[src/rtl/cdc_hs_tx_pkg.sv]
// rtl/cdc_hs_tx_pkg.sv - shared state encoding and synchronizer depth limits for the toggle handshake
package cdc_hs_tx_pkg;

  typedef enum logic [1:0] {
    INIT     = 2'd0,
    IDLE     = 2'd1,
    WAIT_ACK = 2'd2
  } state_t;

  localparam int SYNC_STAGES_MIN = 2;
  localparam int SYNC_STAGES_MAX = 4;

  // Wide enough to count up to SYNC_STAGES_MAX-1 settle edges.
  localparam int SETTLE_CNT_W = 2;

endpackage

[src/rtl/cdc_sync_dff.sv]
// rtl/cdc_sync_dff.sv - multi-stage flop synchronizer into the clk_dest domain (flops are not reset)
module cdc_sync_dff #(
  parameter int DATA_WIDTH      = 1,
  parameter int NUM_SYNC_STAGES = 2
) (
  input  logic                  clk_dest,
  input  logic [DATA_WIDTH-1:0] async_in,
  output logic [DATA_WIDTH-1:0] sync_out
);

  logic [DATA_WIDTH-1:0] stages [NUM_SYNC_STAGES];

  // Shift the asynchronous input through the synchronizer chain.
  always_ff @(posedge clk_dest) begin
    stages[0] <= async_in;
    for (int i = 1; i < NUM_SYNC_STAGES; i++) begin
      stages[i] <= stages[i-1];
    end
  end

  assign sync_out = stages[NUM_SYNC_STAGES-1];

endmodule

[src/rtl/cdc_hs_tx.sv]
// rtl/cdc_hs_tx.sv - source side of a 2-phase req/ack word handshake; optional CDC_TX_BUF_EN adds a one-entry holding buffer
module cdc_hs_tx
  import cdc_hs_tx_pkg::*;
#(
  parameter int DATA_WIDTH      = 8,
  parameter int NUM_SYNC_STAGES = 2
) (
  input  logic                  clk_src,
  input  logic                  rst_src,
  input  logic                  s_valid,
  output logic                  s_ready,
  input  logic [DATA_WIDTH-1:0] s_data,
  output logic [DATA_WIDTH-1:0] tx_data,
  output logic                  tx_req,
  input  logic                  rx_ack,
  output logic                  busy,
  output logic                  done
);

  if (NUM_SYNC_STAGES < SYNC_STAGES_MIN || NUM_SYNC_STAGES > SYNC_STAGES_MAX) begin : g_bad_stages
    $error("cdc_hs_tx: NUM_SYNC_STAGES must be within 2..4");
  end

  localparam logic [SETTLE_CNT_W-1:0] SETTLE_LAST = SETTLE_CNT_W'(NUM_SYNC_STAGES - 1);

  state_t                  state_q;
  state_t                  state_d;
  logic                    ack_sync;
  logic                    ack_match;
  logic [SETTLE_CNT_W-1:0] settle_cnt;
  logic                    settled;
  logic                    launch;
  logic [DATA_WIDTH-1:0]   launch_data;
  logic                    complete;

`ifdef CDC_TX_BUF_EN
  logic                    buf_valid;
  logic [DATA_WIDTH-1:0]   buf_data;
  logic                    buf_load;
  logic                    buf_clear;
`endif

  cdc_sync_dff #(
    .DATA_WIDTH      (1),
    .NUM_SYNC_STAGES (NUM_SYNC_STAGES)
  ) u_ack_sync (
    .clk_dest (clk_src),
    .async_in (rx_ack),
    .sync_out (ack_sync)
  );

  // Handshake is complete whenever the returned ack has caught up with our request toggle.
  assign ack_match = (ack_sync == tx_req);
  assign settled   = (settle_cnt == SETTLE_LAST);
  assign busy      = (state_q != IDLE);

  // State register.
  always_ff @(posedge clk_src) begin
    if (rst_src) state_q <= INIT;
    else         state_q <= state_d;
  end

  // Let the ack synchronizer flush before trusting its output after reset.
  always_ff @(posedge clk_src) begin
    if (rst_src)                          settle_cnt <= '0;
    else if (state_q == INIT && !settled) settle_cnt <= settle_cnt + SETTLE_CNT_W'(1);
  end

  // Next-state, ready and launch decisions.
  always_comb begin
    state_d     = state_q;
    s_ready     = 1'b0;
    launch      = 1'b0;
    launch_data = s_data;
    complete    = 1'b0;
`ifdef CDC_TX_BUF_EN
    buf_load    = 1'b0;
    buf_clear   = 1'b0;
`endif
    case (state_q)
      INIT: begin
        // A mismatch here means the destination still holds a stale ack toggle.
        if (settled && ack_match) state_d = IDLE;
      end
      IDLE: begin
        s_ready = 1'b1;
        if (s_valid) begin
          launch  = 1'b1;
          state_d = WAIT_ACK;
        end
      end
      WAIT_ACK: begin
`ifdef CDC_TX_BUF_EN
        s_ready = !buf_valid;
        if (ack_match) begin
          complete = 1'b1;
          if (buf_valid) begin
            launch      = 1'b1;
            launch_data = buf_data;
            buf_clear   = 1'b1;
          end else if (s_valid) begin
            launch = 1'b1;
          end else begin
            state_d = IDLE;
          end
        end else if (s_valid && !buf_valid) begin
          buf_load = 1'b1;
        end
`else
        if (ack_match) begin
          complete = 1'b1;
          state_d  = IDLE;
        end
`endif
      end
      default: state_d = INIT;
    endcase
  end

  // Outgoing word and request toggle; only updated on a launch so tx_data is stable in flight.
  always_ff @(posedge clk_src) begin
    if (rst_src) begin
      tx_req  <= 1'b0;
      tx_data <= '0;
      done    <= 1'b0;
    end else begin
      done <= complete;
      if (launch) begin
        tx_data <= launch_data;
        tx_req  <= ~tx_req;
      end
    end
  end

`ifdef CDC_TX_BUF_EN
  // Holding buffer for one word accepted while the previous one is still in flight.
  always_ff @(posedge clk_src) begin
    if (rst_src) begin
      buf_valid <= 1'b0;
      buf_data  <= '0;
    end else if (buf_load) begin
      buf_valid <= 1'b1;
      buf_data  <= s_data;
    end else if (buf_clear) begin
      buf_valid <= 1'b0;
    end
  end
`endif

  // An ack toggle arriving while idle means the destination broke the protocol.
  spurious_ack_in_idle: assert property (
    @(posedge clk_src) disable iff (rst_src) (state_q == IDLE) |-> ack_match
  );

endmodule

[config.mk]
export PLATFORM = asap7
export DESIGN_NAME = cdc_hs_tx
export DESIGN_NICKNAME = d
export VERILOG_FILES = /design/src/rtl/cdc_hs_tx_pkg.sv /design/src/rtl/cdc_sync_dff.sv /design/src/rtl/cdc_hs_tx.sv
export SDC_FILE = /design/constraint.sdc
export NUM_CORES = 1
export LEC_CHECK = 0
export BUFFER_PORTS_ARGS = -buffer_cell BUFx2_ASAP7_75t_R
export CORE_AREA = 1 1 5.8 6
export CORNER = BC
export CTS_CLUSTER_SIZE = 28
export DETAILED_ROUTE_END_ITERATION = 16
export DIE_AREA = 0 0 6.8 7
export PLACE_DENSITY = 0.72
export SYNTH_ARGS = -nofsm -noshare
export SYNTH_HDL_FRONTEND = slang
export SYNTH_HIERARCHICAL = 1
export SYNTH_MINIMUM_KEEP_SIZE = 0
export SYNTH_SLANG_ARGS = --single-unit
[constraint.sdc]
# times in ps, capacitances in fF
create_clock -name clk_src -period 113 [get_ports clk_src]
set_input_delay 0 -clock clk_src [delete_from_list [all_inputs] [get_ports clk_src]]
set_output_delay 0 -clock clk_src [all_outputs]
set_load 0.5 [all_outputs]
* Word level (Yosys, flattened, before mapping) *
Memories as Yosys holds them, arrays and structs flattened.
Index checks and enable logic that the tools add are counted.
W data, S select, Z words.

cells by class
  add/subtract/negate cells = 1
  equal/unequal tests = 8
  muxes and demuxes = 8
  bitwise operators = 2
  reductions and logical operators = 6

operator list
  operator               count
  $mux W2                3
  $pmux W2 S3            1
  $eq A2 B1 Y1 const B   2
  $mux W1                4
  $ne A2 B1 Y1 const B   2
  $ne A2 B2 Y1 const B   2
  $reduce_and A3 Y1      1
  $add A2 B1 Y2 const B  1
  $eq A2 B2 Y1 const B   1
  $logic_and A1 B1 Y1    2
  $logic_not A2 Y1       1
  $not A1 Y1             2
  $reduce_or A2 Y1       1
  $eq A1 B1 Y1           1
  $logic_not A1 Y1       1

word-level totals
  bits in registers = 14
  RAM bits = 2
  output and inout bits = 12
  memories kept = 1

memory list
  memory             depth  bits a word  rd ports  clocked after memory_dff  wr ports  line                source
  u_ack_sync.stages  2      1            2         0                         2         cdc_sync_dff.sv:11  logic [DATA_WIDTH-1:0] stages [NUM_SYNC_STAGES];

* Logic depth before layout (Yosys ltp) *
Gate-level depths: netlist of run 1.

  word-level depth = 4
  gate-level depth with buffers = 4
  mapped depth without buffers = 4

* Modules after synthesis *
The synthesis of run 1 kept the hierarchy.

modules (own cells, without submodules)
  module        times used  cells an instance  area an instance (um^2)  sequential area each (um^2)
  cdc_hs_tx     1           68                 8.996                    4.082
  cdc_sync_dff  1           4                  0.729                    0.583

* Least setup slack after synthesis of run 1 *
No wires, ideal clock.

  path kind = register to register
  from = register state_q[0]
  to = register tx_data[6]
  setup time = 15.2 ps
  data arrival time = 111.7 ps
  required time = 97.8 ps
  slack = -13.9 ps
  cell stages (with the launch flop) = 4
  path buffers = 0
  period minus slack after synthesis = 126.9 ps
  cell sequence = DFFHQNx1 INVx1 AND3x4 OA211x2

on the way
  longest elaborated chain between the ends = 2

RTL lines
  what                      line              source
  start: declaration        cdc_hs_tx.sv:26   state_t state_q;
  start signal: assignment  cdc_hs_tx.sv:60   else state_q <= state_d;
  $eq A2 B1 Y1              cdc_hs_tx.sv:80   case (state_q)
  $mux W1                   cdc_hs_tx.sv:80
  end signal: assignment    cdc_hs_tx.sv:129  tx_data <= launch_data;
  end: declaration          cdc_hs_tx.sv:13   output logic [DATA_WIDTH-1:0] tx_data,

No other way between the ends.
A chain may end at the register's enable or synchronous reset.

* Worst setup path after layout of run 1 *
  from = register state_q[0]
  to = output s_ready

on the way
  longest elaborated chain between the ends = 2

RTL lines
  what              line             source
  $eq A2 B1 Y1      cdc_hs_tx.sv:80
  $mux W1           cdc_hs_tx.sv:80
  end: declaration  cdc_hs_tx.sv:11  output logic s_ready,

No other way between the ends.

==> metrics.md, run 1 <==
| Metric | Value |
|---|---|
| Pre-CTS WS | `-13.6 ps` |
| I/O Pins | `24` |
| Share of post-route cells with drive strength above 1 | `0.586` |
| Worst slew margin | `0.891` |
| Clk_skew | `1.92 ps` |
| Post-Place Cells | `135` |
| Die Y | `7 microns` |
| Syn nets | `84` |
| Run status | `complete, but fails checks` |
| Drt pass-1 iters | `2` |
| RSZ-0062 raised after global routing | `yes` |
| CTS max path bufs | `2` |
| Required @ worst endpoint | `113 ps` |
| CTS Buf Count | `3` |
| Detailed placer's ending HPWL | `142 microns` |
| Remaining DRCs | `0` |
| Max Freq | `7950 MHz` |
| Slew at the pin closest to its max-slew limit | `34.8 ps` |
| Leak Pwr | `0.00948 uW` |
| Hold crit path type | `input port to flop` |
| Core area | `23.1 sq um` |
| Post-synthesis sequential element count | `16` |
| Antenna Nets Post-Route | `0` |
| Most frequent cells in the layout | `28 x BUFx2, 16 x DFFHQNx1, 13 x INVx1, 9 x OA211x2, 9 x BUFx3` |
| Worst vdd ir | `8.84 mV` |
| Area grow syn2layout | `45.3%` |
| Routability Congestion | `0.523` |
| Worst setup margin | `-12.8 ps` |
| # fillers | `144` |
| Die Wd | `6.80 microns` |
| Crit Path Max Fanout | `2` |
| Clock Latency Late Sink | `31 ps` |
| Period utilisation layout | `1.11` |
| Hold depth | `4` |
| CTS H-tree lvls | `1` |
| Final std cells w/o fill | `147` |
| DR vias/cell | `5.28` |
| Initial core utilization | `0.421` |
| Yosys cell types | `23` |
| Clk root buf | `BUFx2` |
| PwrDens | `31200 mW/mm^2` |
| I/O Buffers | `23` |
| Avg Inst Size Synth | `0.135 sq um` |
| Maxcap violations | `0` |
| R2r worst-path depth | `4` |
| Sequential area share after synthesis | `0.480` |
| Worst EP arrival | `126 ps` |
| Crit end category | `primary output` |
| Most common cell after layout, fill and taps aside | `BUFx2` |
| # setup viols final | `14` |
| WL/cell | `1.33 microns` |
| Global-route wire length before repair | `332 microns` |
| Largest net degree at the start of global routing | `13` |
| Synth Instances | `72` |
| DRT iter0 DRCs | `15` |
| Ys Warns | `33` |
| Clock transition at path regs | `20 ps` |
| N_diodes | `0` |
| CP startpoint kind | `flop` |
| Post-layout min period | `126 ps` |
| Number of global-route vias before repair | `792` |
| Cell Area, Synth | `9.73 sq um` |
| Total Routing Usage GR | `0.0567` |
| Die area | `47.6 sq um` |
| DR vias | `776` |
| Nets | `125` |
| Row count | `18` |
| Sink Count | `16` |
| CTS tree | `built` |
| Worst Setup Path Type | `flop to primary output` |
| Failing checks | `setup timing` |
| Total Routed Length | `196 microns` |
| Grt total ovfl | `0` |
| Final Max Slew Viols | `0` |
| Final hold violation count | `0` |
-- metal layers --
layer | track usage | routed length, microns
M7 | 0 | 0
M6 | 0 | 0
M5 | 0.0266 | 8
M4 | 0.0315 | 20
M3 | 0.106 | 92
M2 | 0.116 | 74
-- final cells by class --
| type | count | area, sq um | share of cell area |
|---|---|---|---|
| timing repair inverter | 1 | 0.102 | 0.00722 |
| inverter | 19 | 1.01 | 0.0712 |
| multi-input combinational | 35 | 4.04 | 0.286 |
| timing repair buffer | 37 | 3.05 | 0.216 |
| tap | 36 | 1.05 | 0.0743 |
| sequential | 16 | 4.67 | 0.330 |
| clock buffer | 3 | 0.219 | 0.0155 |
-- critical path, cell delays in order (launching register included) --
cell      delay [ps]
DFFHQNx1          46
INVx2              9
BUFx6f            14
NAND2x2            7
INVx1              6
BUFx3             12
-- power by group --
part,switching [uW],internal (uW),total [uW],leakage [uW]
sequential,6.50,230,237,0.00259
combinational,46.4,58.6,105,0.00676
clock,62.8,36.2,99.1,0.000130
total,116,325,441,0.00948
-- registers in the layout, indices dropped and copies added (netlist names) --
signal	count
done	1
settle_cnt	2
state_q	2
tx_data	8
tx_req	1
u_ack_sync/stages	2
-- worst paths after layout --
path	from	end	slack, ps
max	state_q[0]$_SDFFE_PP0P_	s_ready	-13
min	rx_ack	u_ack_sync/stages[0][0]$_DFF_P_	3
max reg2reg	state_q[1]$_SDFFE_PP0P_	tx_data[7]$_SDFFE_PP0P_	-10
min reg2reg	u_ack_sync/stages[0][0]$_DFF_P_	u_ack_sync/stages[0][1]$_DFF_P_	32
-- metrics by stage --
step	setup TNS, ps	instance area (sq um)	total power, uW	utilization	hold slack (ps)
final	-118	14.1	441	0.612	2.53
after global routing	-156	14.1	452	0.612	1.92
after CTS	-105	14.0	440	0.607	1.22
after detailed placement	-132	12.9	334	0.558	1.78
after global placement	-109	12.9	333	0.558	1.79
after floorplan	-103	9.74	299	-	-9.20
-- kinds of logic (layout without fill, tap and decap cells) --
kind of cell              Yosys count  in the layout  share of synthesized area
DFF                                16             16                      0.480
AOI/OAI and AO/OA                  11             11                      0.127
and+or+nand+nor                    22             23                      0.243
xor gates and xnor gates            1              1                     0.0180
buffers and inverters              22             60                      0.132
-- Yosys cell counts --
library cell,instances,area (sq um)
NOR3x1,1,0.160
BUFx2,1,0.0729
OR3x1,1,0.0875
INVx6,1,0.117
INVx1,15,0.656
AND4x2,2,0.233
NAND2x1,3,0.262
AND5x1,1,0.117
OA21x2,1,0.102
XOR2x1,1,0.175
AND2x2,1,0.0875
BUFx6f,1,0.146
OR4x1,8,0.816
BUFx3,1,0.0875
OR3x2,1,0.102
OR4x2,1,0.117
OA211x2,9,1.05
AND3x4,1,0.204
AND3x1,2,0.175
AO21x1,1,0.0875
INVx2,1,0.0583
INVx3,2,0.146
DFFHQNx1,16,4.67
-- timing repair --
action                                  CTS  global route
resized for setup                         5             2
endpoints found under the hold margin     4             0
endpoints found under the setup margin   14            16
gates cloned                              2             0
hold buffers                              4             0
setup buffers                             2             1
pin swaps                                 5             4
No activity file was read; power rests on OpenSTA's default activity.
==> run 2: changes to the inputs <==
--- a/config.mk
+++ b/config.mk
@@ -8,3 +8,3 @@
 export BUFFER_PORTS_ARGS = -buffer_cell BUFx2_ASAP7_75t_R
-export CORE_AREA = 1 1 5.8 6
+export CORE_AREA = 1 1 5.6 5.8
 export CORNER = BC
@@ -12,4 +12,4 @@
 export DETAILED_ROUTE_END_ITERATION = 16
-export DIE_AREA = 0 0 6.8 7
-export PLACE_DENSITY = 0.72
+export DIE_AREA = 0 0 6.6 6.8
+export PLACE_DENSITY = 0.75
 export SYNTH_ARGS = -nofsm -noshare
==> constraint.sdc (replaced) <==
# times in ps, capacitances in fF
create_clock -name clk_src -period 130 [get_ports clk_src]
set_input_delay 0 -clock clk_src [delete_from_list [all_inputs] [get_ports clk_src]]
set_output_delay 0 -clock clk_src [all_outputs]
set_load 10 [all_outputs]
==> metrics.md, run 2 (same netlist as run 1, synthesis figures left out) <==
| Metric | Value |
|---|---|
| Delay-heaviest family, CP | `simple AND/OR/NAND/NOR gates` |
| Min Hold Slack | `2.40 ps (-0.132 ps)` |
| Worst path bufs/invs | `2 (-2)` |
| Most flop-heavy register | `tx_data` |
| CTS H-tree lvls | `1 (unchanged)` |
| Grt peak-use layer | `M3` |
| CP max stage delay | `43 ps (-3 ps)` |
| Cells along the critical path | `BUFx3 -> BUFx6f -> NAND2x2 -> OR3x1 -> AND3x1` |
| PwrDens | `30600 mW/mm^2 (-2.0%)` |
| Grt total ovfl | `0 (unchanged)` |
| Routability Congestion | `0.486 (-7.2%)` |
| Number of global-route vias before repair | `764 (-3.5%)` |
| Run status | `complete, no violations` |
| CTS Buf Count | `3 (unchanged)` |
| Slowest CP cell | `DFFHQNx1` |
| Total Routing Usage GR | `0.0526 (-0.00413)` |
| I/O Pins | `24 (unchanged)` |
| R2R Path Start | `state_q[0]$_SDFFE_PP0P_` |
| Die Wd | `6.60 microns (-2.9%)` |
| Sink Count | `16 (unchanged)` |
| Largest net degree at the start of global routing | `16 (+3)` |
| Util after Layout | `0.641 (+0.0297)` |
| N_diodes | `0 (unchanged)` |
| # setup viols final | `0 (-14)` |
| Required @ worst endpoint | `155 ps (+42 ps)` |
| DR vias | `741 (-4.5%)` |
| Nets | `117 (-6.4%)` |
| Clk_skew | `1.25 ps (-0.677 ps)` |
| Clock Latency Late Sink | `31 ps (about the same)` |
| Max Freq | `7880 MHz` |
| Hold_sp | `rx_ack` |
| DR vias/cell | `5.41 (+2.5%)` |
| Final Max Slew Viols | `0 (unchanged)` |
| Worst vdd ir | `9.16 mV (+3.6%)` |
| RSZ-0062 raised after global routing | `yes` |
| Clk root buf | `BUFx2` |
| Register Area | `4.67 sq um (unchanged)` |
| Crit Path Max Fanout | `12 (+10)` |
| GR M4 Demand/Resource | `0.0276 (-0.00389)` |
| Row count | `17 (-1)` |
| Total Routed Length | `174 microns (-11%)` |
| DR WL M4 | `20 microns (unchanged)` |
| Core area | `20.8 sq um (-9.8%)` |
| Maxcap violations | `0 (unchanged)` |
| Global-route wire length before repair | `291 microns (-12%)` |
| M3 Routed Length | `79 microns (-14%)` |
| Share of post-route cells with drive strength above 1 | `0.563 (-0.0225)` |
| CTS max path bufs | `2 (unchanged)` |
| Worst Setup Path Type | `flop to flop` |
| Die area | `44.9 sq um (-5.7%)` |
| Max FFs per register | `8 (unchanged)` |
| Antenna Nets Post-Route | `0 (unchanged)` |
| Worst slew margin | `0.809 (-0.0828)` |
| # fillers | `129 (-10%)` |
| Remaining DRCs | `0 (unchanged)` |
| CTS tree | `built` |
| Initial core utilization | `0.467 (+0.0460)` |
| Drt pass-1 iters | `2 (unchanged)` |
| Period utilisation layout | `0.976` |
| Most common cell after layout, fill and taps aside | `BUFx2` |
| Clock transition at path regs | `18 ps (about the same)` |
| M2 Resource Use GR | `0.0987 (-0.0175)` |
| GR Util M3 | `0.102 (-0.00388)` |
| Multi-input combinational cell area | `3.89 sq um (-3.6%)` |
| Detailed placer's ending HPWL | `136 microns (-4.6%)` |
| Post-layout min period | `127 ps` |
| Slew at the pin closest to its max-slew limit | `61.3 ps (+26.5 ps)` |
| Area grow syn2layout | `37.3%` |
| Final hold violation count | `0 (unchanged)` |
| Leak Pwr | `0.00886 uW (-6.5%)` |
| DRT iter0 DRCs | `30 (+15)` |
| CP startpoint kind | `flop` |
| Hold crit path type | `input port to flop` |
| Most frequent cells in the layout | `26 x BUFx2, 16 x DFFHQNx1, 13 x INVx1, 9 x OA211x2, 8 x OR4x1` |
| Crit end category | `flop` |
| Worst setup path start | `state_q[0]$_SDFFE_PP0P_` |
| M2 wire length | `62 microns (-16%)` |
| WL/cell | `1.27 microns (-4.7%)` |
| Die Y | `6.80 microns (-2.9%)` |
| Worst EP arrival | `152 ps (+26 ps)` |
| I/O Buffers | `23 (unchanged)` |
| R2R Setup Slk | `3 ps (+14 ps)` |
==> run 2: layout make-up <==
cell class | count | share of cell area
Sequential cell | 16 | 0.349
Multi-Input combinational cell | 34 | 0.291
Timing Repair Buffer | 31 | 0.193
Inverter | 19 | 0.0753
Tap cell | 34 | 0.0742
Clock buffer | 3 | 0.0164
==> run 2: path summary, 6_finish.rpt <==
kind,end,depth (start not counted)
setup / recovery,settle_cnt[0]$_SDFFE_PP0P_,5
hold / removal,u_ack_sync/stages[0][0]$_DFF_P_,4
setup reg to reg,settle_cnt[0]$_SDFFE_PP0P_,5
hold reg to reg,u_ack_sync/stages[0][1]$_DFF_P_,1
==> run 2: timing repair <==
action	in CTS	in global routing
pin swaps	0	1
hold buffers	3	0
hold endpoints to repair	1	0
gates cloned	0	0
setup endpoints to repair	2	4
setup buffers	2	0
resized for setup	5	3
==> run 2: where the power goes <==
part / internal, uW / total (uW) / switching [uW]
Combinational: 46.5 / 116 / 69.9
Clock: 31.5 / 86.0 / 54.5
Sequential: 200 / 206 / 5.89
==> run 2: per-stage QoR <==
| stage | std cells | TNS, ps | setup WS [ps] | power [uW] | instance area (sq um) |
|---|---|---|---|---|---|
| 6_report | 137 | 0 | 3.14 | 408 | 13.4 |
| 5_1_grt | 137 | -1.36 | -1.36 | 417 | 13.4 |
| 4_1_cts | 138 | 0 | 0.270 | 409 | 13.3 |
| 3_5_place_dp | 130 | 0 | 4.87 | 321 | 12.6 |
| 3_3_place_gp | 130 | 0 | 4.71 | 320 | 12.6 |
| 2_1_floorplan | 72 | -8.00 | -0.999 | 294 | 9.80 |
==> run 2: worst register-to-register path: cells and delay by family, from the launching register on <==
kind,cells,stage delay (ps)
simple gates,3,46
flops,1,43
buf+inv,2,32
==> run 2: routing by layer <==
layer / share of wire / vias up
M2: 0.36 / 370
M3: 0.45 / 48
M4: 0.11 / 18
M1: - / 305
M5: 0.069 / 0
M7: 0 / -
M6: 0 / 0
==> run 3: changes to the inputs <==
Settings changed: ABC_AREA set to 1, CORE_AREA 1 1 5.6 5.8 to 1 1 5.7 5.9, DIE_AREA 0 0 6.6 6.8 to 0 0 6.7 6.9, PLACE_DENSITY 0.75 to 0.76, RECOVER_POWER set to 50.
==> metrics.md, run 3 <==
| Metric | Value |
|---|---|
| Run status | `complete, but fails checks` |
| Failing checks | `setup timing` |
| Total Routed Length | `211 microns (+21%)` |
| Switching power total | `194 uW (+49%)` |
| Syn nets | `88 (+4.8%)` |
| Most frequent cells in the layout | `46 x BUFx2, 16 x DFFHQNx1, 15 x INVx1, 9 x AOI21x1, 9 x BUFx3` |
| CTS H-tree lvls | `1 (unchanged)` |
| CTS Buf Count | `3 (unchanged)` |
| R2r worst-path depth | `8 (+3)` |
| Finished Cell Area | `16.1 sq um (+21%)` |
| Sequential area share after synthesis | `0.448 (-0.0316)` |
| Leak Pwr | `0.0104 uW (+18%)` |
| Post-synth top cells | `16 x DFFHQNx1, 16 x INVx1, 9 x AOI21x1` |
| Number of global-route vias before repair | `864 (+13%)` |
| Top cell type by total area after synthesis | `DFFHQNx1` |
| Top_reg_cell synth | `DFFHQNx1` |
| Asr flop ratio synth | `0 (unchanged)` |
| Synth Instances | `76 (+5.6%)` |
| DR WL M4 | `20 microns (unchanged)` |
| Die area | `46.2 sq um (+3.0%)` |
| M2 wire length | `68 microns (+9.7%)` |
| Pint | `352 uW (+27%)` |
| M3 Routed Length | `108 microns (+37%)` |
| Die Wd | `6.70 microns (+1.5%)` |
| Flop pwr share | `0.406 (-0.098)` |
| Final hold violation count | `0 (unchanged)` |
| Crit path depth | `5 (unchanged)` |
| Worst slew margin | `0.887 (+0.0788)` |
| Largest net degree at the start of global routing | `11 (-5)` |
| DR vias | `821 (+11%)` |
| Max FFs per register | `8 (unchanged)` |
| Drt pass-1 iters | `4 (+2)` |
| Avg Inst Size Synth | `0.137 sq um (+1.4%)` |
| Slew at the pin closest to its max-slew limit | `36.0 ps (-25.2 ps)` |
| Yosys cell types | `21 (-8.7%)` |
| WL/cell | `1.25 microns (-1.7%)` |
| R2R Setup Slk | `-5 ps (-9 ps)` |
| Grt total ovfl | `0 (unchanged)` |
| Ys Warns | `33 (unchanged)` |
| Sink Count | `16 (unchanged)` |
| Delay-heaviest family, CP | `buffers and inverters` |
| Crit end category | `primary output` |
| Post-synthesis sequential element count | `16 (unchanged)` |
| Die Y | `6.90 microns (+1.5%)` |
| Worst EP arrival | `136 ps (-16 ps)` |
| Most common cell after layout, fill and taps aside | `BUFx2` |
| Clk_skew | `1.97 ps (+0.730 ps)` |
| CP max stage delay | `43 ps (about the same)` |
| Initial core utilization | `0.488 (+0.0213)` |
| Core area | `21.3 sq um (+2.4%)` |
| Cells along the critical path | `INVx2 -> NOR2x2 -> BUFx6f -> INVx3 -> BUFx6f` |
| Final Max Slew Viols | `0 (unchanged)` |
| Area grow syn2layout | `54.8%` |
| Hold crit path type | `input port to flop` |
| Cell Area, Synth | `10.4 sq um (+7.0%)` |
| Global-route wire length before repair | `359 microns (+23%)` |
| Required @ worst endpoint | `130 ps (-25 ps)` |
| Period utilisation layout | `1.04 (+0.0678)` |
| DRT iter0 DRCs | `1 (-97%)` |
| Worst setup path start | `state_q[1]$_SDFFE_PP0P_` |
| Antenna Nets Post-Route | `0 (unchanged)` |
| Slowest CP cell | `DFFHQNx1` |
| Clock Latency Late Sink | `32 ps (about the same)` |
| Worst path bufs/invs | `4 (+2)` |
| Synth top area cells | `DFFHQNx1 45%, AOI21x1 10%, OAI21x1 9.0%, INVx1 6.7%, NAND2x1 4.2%` |
| Post-layout min period | `136 ps (+8.82 ps)` |
| Routability Congestion | `0.514 (+5.8%)` |
| Row count | `17 (unchanged)` |
| R2R Path End | `state_q[1]$_SDFFE_PP0P_` |
| PwrDens | `33900 mW/mm^2 (+11%)` |
| I/O Buffers | `23 (unchanged)` |
| Remaining DRCs | `0 (unchanged)` |
| Worst setup endpoint | `busy` |
| Switching share of total power | `0.355 (+0.0354)` |
| Gate power share | `0.389 (+0.104)` |
| # fillers | `77 (-40%)` |
| Max Freq | `7370 MHz (-6.5%)` |
| CTS max path bufs | `2 (unchanged)` |
| Post-Place Cells | `141 (+8.5%)` |
| I/O Pins | `24 (unchanged)` |
| R2R Path Start | `state_q[1]$_SDFFE_PP0P_` |
| Clk root buf | `BUFx2` |
| Multi-input combinational cell area | `4.34 sq um (+12%)` |
| Detailed placer's ending HPWL | `130 microns (-4.3%)` |
| DR vias/cell | `4.86 (-10%)` |
| DP Area | `13.6 sq um (+7.9%)` |
| Clock transition at path regs | `23 ps (+4 ps)` |
| Setup_tns | `-20.8 ps (-20.8 ps)` |
| Share of post-route cells with drive strength above 1 | `0.585 (+0.0221)` |
| Most flop-heavy register | `tx_data` |
| CP startpoint kind | `flop` |
| RSZ-0062 raised after global routing | `yes` |
| Clock share of power | `0.205 (-0.006)` |
| Final std cells w/o fill | `169 (+23%)` |
| Worst Setup Path Type | `flop to primary output` |
| Total Routing Usage GR | `0.0616 (+0.00899)` |
| Crit Path Max Fanout | `3 (-9)` |
| # setup viols final | `6 (+6)` |
| Register Area | `4.67 sq um (unchanged)` |
| Worst setup margin | `-5.68 ps (-8.82 ps)` |
| CTS tree | `built` |
| Worst vdd ir | `11.4 mV (+24%)` |
| N_diodes | `0 (unchanged)` |
| Crit path top cell by count | `BUFx6f` |
| Yosys top cell area share | `0.448 (-0.0316)` |
| Maxcap violations | `0 (unchanged)` |
| Pre-CTS WS | `1.77 ps (-3.10 ps)` |
| Nets | `148 (+26%)` |
run 3: worst min-delay path by stage:
stage,startpoint,end,cells after the start
after floorplan,rx_ack,u_ack_sync/stages[0][0]$_DFF_P_,0
after global placement,rx_ack,u_ack_sync/stages[0][0]$_DFF_P_,1
after detailed placement,rx_ack,u_ack_sync/stages[0][0]$_DFF_P_,1
after CTS,rx_ack,u_ack_sync/stages[0][0]$_DFF_P_,4
after global routing,s_valid,state_q[0]$_SDFFE_PP0P_,5
final,s_valid,state_q[0]$_SDFFE_PP0P_,5
run 3: power groups by stage:
stage | clock (uW) | sequential, uW | combinational [uW]
2_1_floorplan | 0 | 227 | 137
3_3_place_gp | 0 | 229 | 174
3_5_place_dp | 0 | 230 | 175
4_1_cts | 111 | 222 | 205
5_1_grt | 116 | 223 | 219
6_report | 112 | 222 | 212
run 3: worst reg2reg max path, stage delays in order, from the launching register on:
cell and delay (ps):
DFFHQNx1 44, INVx2 10, NOR2x2 11, BUFx6f 15
BUFx3 13, NAND2x1 7, NAND2x1 9, OAI21x1 10
AOI21x1 10
run 3: stage by stage:
stage	hold WS [ps]	total power [uW]	util
after floorplan	-9.20	364	-
after global placement	1.71	404	0.639
after detailed placement	1.83	405	0.639
after CTS	0.213	537	0.748
after global routing	1.55	558	0.756
final	0.187	546	0.756
run 3: what timing repair did:
action	4_1_cts	5_1_grt
endpoints found under the setup margin	2	13
endpoints found under the hold margin	11	0
resized for setup	8	3
pin swaps	1	8
hold buffers	22	0
setup buffers	2	0
cloned	0	0
run 3: cell type report:
class,count,share of cell area
inverters,20,0.0624
repair buffers,58,0.296
multi-input cells,37,0.270
clock buffers,4,0.0208
flip-flops and latches,16,0.290
well taps,34,0.0615
run 3: per-layer routing:
layer / vias to the layer above / part of all wire / global-route usage
M7: - / 0 / 0
M4: 17 / 0.095 / 0.0302
M1: 348 / - / -
M5: 0 / 0.062 / 0.0261
M3: 51 / 0.51 / 0.133
M2: 405 / 0.32 / 0.110
M6: 0 / 0 / 0
run 3: logic make-up after synthesis:
logic type,count (synthesis),share of synthesized area
XOR/XNOR,2,0.0308
AND/OR/NAND/NOR,13,0.130
buffers and inverters,23,0.140
flip-flops,16,0.448
AO/OA/AOI/OAI,22,0.251
